**config.mk**
```make
export PLATFORM = asap7
export DESIGN_NAME = sha2_round_engine
export DESIGN_NICKNAME = d
export VERILOG_FILES = /design/src/rtl/sha2_pkg.sv /design/src/rtl/sha2_round.sv /design/src/rtl/sha2_round_engine.sv
export SDC_FILE = /design/constraint.sdc
export NUM_CORES = 2
export LEC_CHECK = 0
export ABC_AREA = 1
export BUFFER_PORTS_ARGS = -buffer_cell BUFx2_ASAP7_75t_R
export CAP_MARGIN = 15
export CORE_ASPECT_RATIO = 0.6
export CORE_MARGIN = 1.2
export CORE_UTILIZATION = 60
export CORNER = TC
export DETAILED_ROUTE_END_ITERATION = 16
export GPL_TIMING_DRIVEN = 0
export PLACE_DENSITY = 0.82
export SYNTH_ARGS = -nofsm -noshare
export SYNTH_HDL_FRONTEND = slang
export SYNTH_SLANG_ARGS = --single-unit
export TNS_END_PERCENT = 10
```
**constraint.sdc**
```tcl
# times in ps, capacitances in fF
create_clock -name CLK -period 1460 [get_ports CLK]
set_input_delay 146 -clock CLK [delete_from_list [all_inputs] [get_ports CLK]]
set_output_delay 146 -clock CLK [all_outputs]
set_load 1 [all_outputs]
```
**src/rtl/sha2_pkg.sv**
```systemverilog
// Shared SHA-256/224 constants, round functions and FSM encoding.
package sha2_pkg;

  typedef logic [31:0] word_t;

  typedef struct packed {
    word_t a;
    word_t b;
    word_t c;
    word_t d;
    word_t e;
    word_t f;
    word_t g;
    word_t h;
  } work_t;

  localparam logic [1:0] ST_IDLE  = 2'd0;
  localparam logic [1:0] ST_ROUND = 2'd1;
  localparam logic [1:0] ST_FINAL = 2'd2;

  localparam work_t IV256 = {
    32'h6a09e667, 32'hbb67ae85, 32'h3c6ef372, 32'ha54ff53a,
    32'h510e527f, 32'h9b05688c, 32'h1f83d9ab, 32'h5be0cd19
  };

  localparam work_t IV224 = {
    32'hc1059ed8, 32'h367cd507, 32'h3070dd17, 32'hf70e5939,
    32'hffc00b31, 32'h68581511, 32'h64f98fa7, 32'hbefa4fa4
  };

  localparam word_t K [64] = '{
    32'h428a2f98, 32'h71374491, 32'hb5c0fbcf, 32'he9b5dba5,
    32'h3956c25b, 32'h59f111f1, 32'h923f82a4, 32'hab1c5ed5,
    32'hd807aa98, 32'h12835b01, 32'h243185be, 32'h550c7dc3,
    32'h72be5d74, 32'h80deb1fe, 32'h9bdc06a7, 32'hc19bf174,
    32'he49b69c1, 32'hefbe4786, 32'h0fc19dc6, 32'h240ca1cc,
    32'h2de92c6f, 32'h4a7484aa, 32'h5cb0a9dc, 32'h76f988da,
    32'h983e5152, 32'ha831c66d, 32'hb00327c8, 32'hbf597fc7,
    32'hc6e00bf3, 32'hd5a79147, 32'h06ca6351, 32'h14292967,
    32'h27b70a85, 32'h2e1b2138, 32'h4d2c6dfc, 32'h53380d13,
    32'h650a7354, 32'h766a0abb, 32'h81c2c92e, 32'h92722c85,
    32'ha2bfe8a1, 32'ha81a664b, 32'hc24b8b70, 32'hc76c51a3,
    32'hd192e819, 32'hd6990624, 32'hf40e3585, 32'h106aa070,
    32'h19a4c116, 32'h1e376c08, 32'h2748774c, 32'h34b0bcb5,
    32'h391c0cb3, 32'h4ed8aa4a, 32'h5b9cca4f, 32'h682e6ff3,
    32'h748f82ee, 32'h78a5636f, 32'h84c87814, 32'h8cc70208,
    32'h90befffa, 32'ha4506ceb, 32'hbef9a3f7, 32'hc67178f2
  };

  function automatic word_t rotr(input word_t x, input int unsigned n);
    return (x >> n) | (x << (32 - n));
  endfunction

  function automatic word_t big_sigma0(input word_t x);
    return rotr(x, 2) ^ rotr(x, 13) ^ rotr(x, 22);
  endfunction

  function automatic word_t big_sigma1(input word_t x);
    return rotr(x, 6) ^ rotr(x, 11) ^ rotr(x, 25);
  endfunction

  function automatic word_t small_sigma0(input word_t x);
    return rotr(x, 7) ^ rotr(x, 18) ^ (x >> 3);
  endfunction

  function automatic word_t small_sigma1(input word_t x);
    return rotr(x, 17) ^ rotr(x, 19) ^ (x >> 10);
  endfunction

  function automatic word_t ch(input word_t x, input word_t y, input word_t z);
    return (x & y) ^ (~x & z);
  endfunction

  function automatic word_t maj(input word_t x, input word_t y, input word_t z);
    return (x & y) ^ (x & z) ^ (y & z);
  endfunction

endpackage

```
**src/rtl/sha2_round.sv**
```systemverilog
// One combinational SHA-2 compression round: working variables in, next working variables out.
module sha2_round
  import sha2_pkg::*;
(
  input  work_t cur,
  input  word_t w,
  input  word_t k,
  output work_t nxt
);

  word_t t1;
  word_t t2;

  always_comb begin
    t1  = cur.h + big_sigma1(cur.e) + ch(cur.e, cur.f, cur.g) + k + w;
    t2  = big_sigma0(cur.a) + maj(cur.a, cur.b, cur.c);
    nxt = '{a: t1 + t2, b: cur.a, c: cur.b, d: cur.c,
            e: cur.d + t1, f: cur.e, g: cur.f, h: cur.g};
  end

endmodule

```
**src/rtl/sha2_round_engine.sv**
```systemverilog
// SHA-256/224 block compression with UNROLL rounds per clock and a held chaining digest.
//
// state    | meaning
// ST_IDLE  | waiting for START; DIGEST holds the last result
// ST_ROUND | UNROLL rounds plus schedule steps per cycle
// ST_FINAL | feed-forward add into H, DONE pulse
module sha2_round_engine
  import sha2_pkg::*;
#(
  parameter int UNROLL = 1
)
(
  input  logic         CLK,
  input  logic         RESET,
  input  logic         START,
  input  logic         FIRST,
  input  logic         MODE224,
  input  logic [511:0] BLOCK,
  output logic         BUSY,
  output logic         DONE,
  output logic [255:0] DIGEST
);

  if (UNROLL != 1 && UNROLL != 2 && UNROLL != 4 && UNROLL != 8 && UNROLL != 16) begin : g_bad_unroll
    $error("sha2_round_engine: UNROLL must be 1, 2, 4, 8 or 16");
  end

  localparam logic [5:0] T_STEP = 6'(UNROLL);

  logic [1:0]   state_q;
  logic [5:0]   t_q;
  logic         mode224_q;
  logic         done_q;
  work_t        h_q;
  work_t        work_q;
  logic [511:0] w_q;

  logic [511:0] win_last;
  work_t        work_last;
  work_t        h_sum;
  work_t        iv_sel;
  logic         last_step;

  // Window word 0 sits at the MSB end; each round drops it and appends the new word at the LSB end.
  for (genvar i = 0; i < UNROLL; i++) begin : g_round
    logic [511:0] win_in;
    logic [511:0] win_out;
    work_t        st_in;
    work_t        st_out;
    word_t        nw;

    if (i == 0) begin : g_head
      assign win_in = w_q;
      assign st_in  = work_q;
    end else begin : g_link
      assign win_in = g_round[i-1].win_out;
      assign st_in  = g_round[i-1].st_out;
    end

    assign nw = small_sigma1(win_in[63:32]) + win_in[223:192]
              + small_sigma0(win_in[479:448]) + win_in[511:480];
    assign win_out = {win_in[479:0], nw};

    sha2_round u_round (
      .cur (st_in),
      .w   (win_in[511:480]),
      .k   (K[t_q + 6'(i)]),
      .nxt (st_out)
    );
  end

  assign win_last  = g_round[UNROLL-1].win_out;
  assign work_last = g_round[UNROLL-1].st_out;
  assign last_step = ({1'b0, t_q} + 7'(UNROLL)) == 7'd64;
  assign iv_sel    = MODE224 ? IV224 : IV256;

  always_comb begin
    h_sum = '{a: h_q.a + work_q.a, b: h_q.b + work_q.b,
              c: h_q.c + work_q.c, d: h_q.d + work_q.d,
              e: h_q.e + work_q.e, f: h_q.f + work_q.f,
              g: h_q.g + work_q.g, h: h_q.h + work_q.h};
  end

  always_ff @(posedge CLK) begin
    if (RESET) begin
      state_q   <= ST_IDLE;
      t_q       <= '0;
      mode224_q <= 1'b0;
      done_q    <= 1'b0;
      h_q       <= '0;
      work_q    <= '0;
      w_q       <= '0;
    end else begin
      done_q <= 1'b0;
      case (state_q)
        ST_IDLE: begin
          if (START) begin
            w_q     <= BLOCK;
            t_q     <= '0;
            state_q <= ST_ROUND;
            if (FIRST) begin
              h_q       <= iv_sel;
              work_q    <= iv_sel;
              mode224_q <= MODE224;
            end else begin
              work_q <= h_q;
            end
          end
        end
        ST_ROUND: begin
          work_q <= work_last;
          w_q    <= win_last;
          t_q    <= t_q + T_STEP;
          if (last_step) state_q <= ST_FINAL;
        end
        ST_FINAL: begin
          h_q     <= h_sum;
          done_q  <= 1'b1;
          state_q <= ST_IDLE;
        end
        default: state_q <= ST_IDLE;
      endcase
    end
  end

  assign BUSY   = state_q != ST_IDLE;
  assign DONE   = done_q;
  assign DIGEST = {h_q[255:32], mode224_q ? 32'h0 : h_q.h};

endmodule

```
==> results.toml <==
[clocking]
clock-sinks = 1034
clockBufferDepth = 3
numCtsBuffers = 53
h-tree-depth = 2
cts_setup_buffers = 0
ctsRootBufferMaster = "BUFx16f"
hold_buffers = 0
clk_pin_slew_worst_paths_ps = 20
clock_latency_ps = 110
cts_resized = 0
tritoncts = "done"

[setup_path]
cp-start-kind = "register"
cpMostUsedCell = "FAx1"
crit_type = "register to register"
arrival_ps = 1427
worst_path_max_delay_cell = "FAx1"
reg2reg_slack_ps = 134
endpoint_kind = "register"
slowest_delay_ps = 135
required_ps = 1561
cp_max_fo = 8

[floorplanning]
start_util_pct = 60.40
die_w_um = 60.33
io_pins = 775
die_area_um2 = 2242
rows = 128
core-area_um2 = 2001
die_h_um = 37.16

[synthesis]
synth_xor_area_share_pct = 9.732
synth_flop_cell = "DFFHQNx1"
synth_top_cell_by_area = "DFFHQNx1"
postSynthAreaPerCell_um2 = 0.1151
syn_inst = 10500
yosysTopAreaCellShare_pct = 24.95
synth_comb_area_leader = "compound AO/OA/AOI/OAI gates"
yosysSeqAreaShare_pct = 24.95
synth_fp_nets = 11230
ys_ff_latch = 1034
synthAdderAreaFrac_pct = 4.087
synth_area_leaders = "DFFHQNx1 25%, AO21x1 11%, XOR2x2 7.8%"
ys.warnings.count = 1
yosysMostFrequentCell = "INVx1"
syn_area_um2 = 1208
async_flop_share_pct = 0
yosysUniqueCellTypes = 47
synth_compound_area_share_pct = 32.40
yosys.area_share.simple_pct = 17.52
synth_common_cells = "1527 x INVx1, 1462 x AO21x1, 1034 x DFFHQNx1, 929 x BUFx2, 642 x NOR2x1"

[timing]
max_freq_ghz = 0.7541
setup_viol = 0
hold_viol = 0
finClkSkew_ps = 18.58
rsz0062_at_grt = "false"
slew_viol_final = 0
fin_crit_ps = 1326
fin_tns_setup_ps = 0
slew_headroom_pct = 36.50
tightest_slew_ps = 203.2
fin_crit_sh_pct = 90.83

[final_layout]
multi_input_area_um2 = 770.2
antenna_cells = 0
area_delta_synth_final_pct = 8.226
fillerInstances = 10410
nNetsFinal = 12050
ff_latch_area_um2 = 301.5
drive_above_1_share_pct = 32.23

[routing]
dr_wl_m4_mm = 13.95
dr_wl_m3_mm = 17.59
wl_per_cell_um = 4.230
routedLengthm2_mm = 12.78
finalWirelength_mm = 49.71
postRouteAntennaNets = 0
dr.pass1.iters = 6
vias = 112900
vias_per_cell = 9.611
top_layer_used = "M7"
drt_first_iter_violations = 3552
drcViolationCount = 0

[power]
seq_power_share_pct = 12.1
vdd_drop_max_v = 0.01037
p_leak_nw = 1163
clkPwrFrac_pct = 9.3
p_total_mw = 8.495
p_sw_mw = 4.433
power_frac_comb_pct = 78.6
power.density_nw_per_um2 = 6496
swShare_pct = 52.18
power.internal_mw = 4.061

[global_routing]
grt_max_degree = 27
first_global_vias = 92510
grt.total_usage_pct = 25.20
grt_pass1_wl_mm = 65.65
overflow = 0

[placed_design]
buffer_ports.inserted = 773
gp_congestion = 0.9221
hpwl_mm = 40.83

[job]
maxCapViolations = 0

[min_path]
hp-class = "register to register"

[outcome]
status = "finished, final reports clean"
[final timing paths]
path | cells after the start | to | startpoint
max reg2reg | 31 | g_round[0].st_in[251] | g_round[0].st_in[122]
min | 1 | g_round[0].win_in[25] | g_round[0].win_in[25]
max | 31 | g_round[0].st_in[251] | g_round[0].st_in[122]
min reg2reg | 1 | g_round[0].win_in[25] | g_round[0].win_in[25]
[metal layers]
layer	up-vias	track usage (%)
M6	36	4.862
M5	1008	9.593
M1	35910	-
M2	56820	51.75
M4	3522	25.37
M7	-	0.09336
M3	15650	37.67
[power groups by stage]
| stage | Clock, mW | Combinational [mW] | Sequential (mW) |
|---|---|---|---|
| after floorplan | 0 | 5.26 | 1.04 |
| after global placement | 0 | 6.28 | 1.06 |
| after detailed placement | 0 | 6.36 | 1.06 |
| after CTS | 0.770 | 6.40 | 1.03 |
| after global routing | 0.795 | 6.70 | 1.03 |
| final | 0.788 | 6.68 | 1.03 |
[layout make-up]
| class | count | area share (%) |
|---|---|---|
| multi-input cells | 6989 | 58.90 |
| flip-flops and latches | 1034 | 23.06 |
| plain buffers | 941 | 5.299 |
| inverters | 1532 | 5.141 |
| repair buffers | 773 | 4.309 |
| clock buffers | 80 | 2.213 |
| well taps | 386 | 0.8607 |
| clock inverters | 17 | 0.2174 |
[critical path: cells and delay by family, from the launching register on]
family,cells,cell delay [ps]
compound gates,7,182
simple gates,7,197
fa+ha+maj,8,596
flops,1,51
xor+xnor,3,108
buf+inv,6,171
[through the flow]
stage	utilization, %	instance area (µm²)	std cells	hold WS, ps	setup slack, ps
after floorplan	-	1208	10500	53.15	387.7
after global placement	63.78	1276	11660	55.00	209.7
after detailed placement	63.78	1276	11660	54.93	199.9
after CTS	65.36	1308	11750	55.34	193.1
after global routing	65.36	1308	11750	57.28	134.2
final	65.36	1308	11750	55.99	133.9
[cell families (layout without fill, tap and decap cells)]
| kind of cell | count (synthesis) | count (layout) |
|---|---|---|
| DFF | 1034 | 1034 |
| adders and majority gates | 258 | 258 |
| and+or+nand+nor | 2379 | 2379 |
| xor gates and xnor gates | 733 | 733 |
| buffers and inverters | 2473 | 3343 |
| AOI/OAI and AO/OA | 3619 | 3619 |
[cell usage in the layout (no fill, tap or decap), drive strengths merged, types with 111 or more instances in the layout]
| cell type | n |
|---|---|
| BUF | 1794 |
| INV | 1545 |
| AO21 | 1462 |
| DFFHQN | 1034 |
| NOR2 | 652 |
| AND3 | 635 |
| AO22 | 604 |
| XOR2 | 589 |
| AND2 | 470 |
| NAND2 | 470 |
| OA21 | 448 |
| AOI21 | 381 |
| OAI21 | 342 |
| FA | 213 |
| XNOR2 | 144 |
| AO32 | 111 |
[sequential cells by signal, indices dropped and copies added, names as in the netlist]
name and cells:
DONE 1, DIGEST 224, state_q 2, g_round.win_in 512, h_q 32, mode224_q 1, g_round.st_in 256, t_q 6
Note: power is estimated with default switching activity, not from simulation.
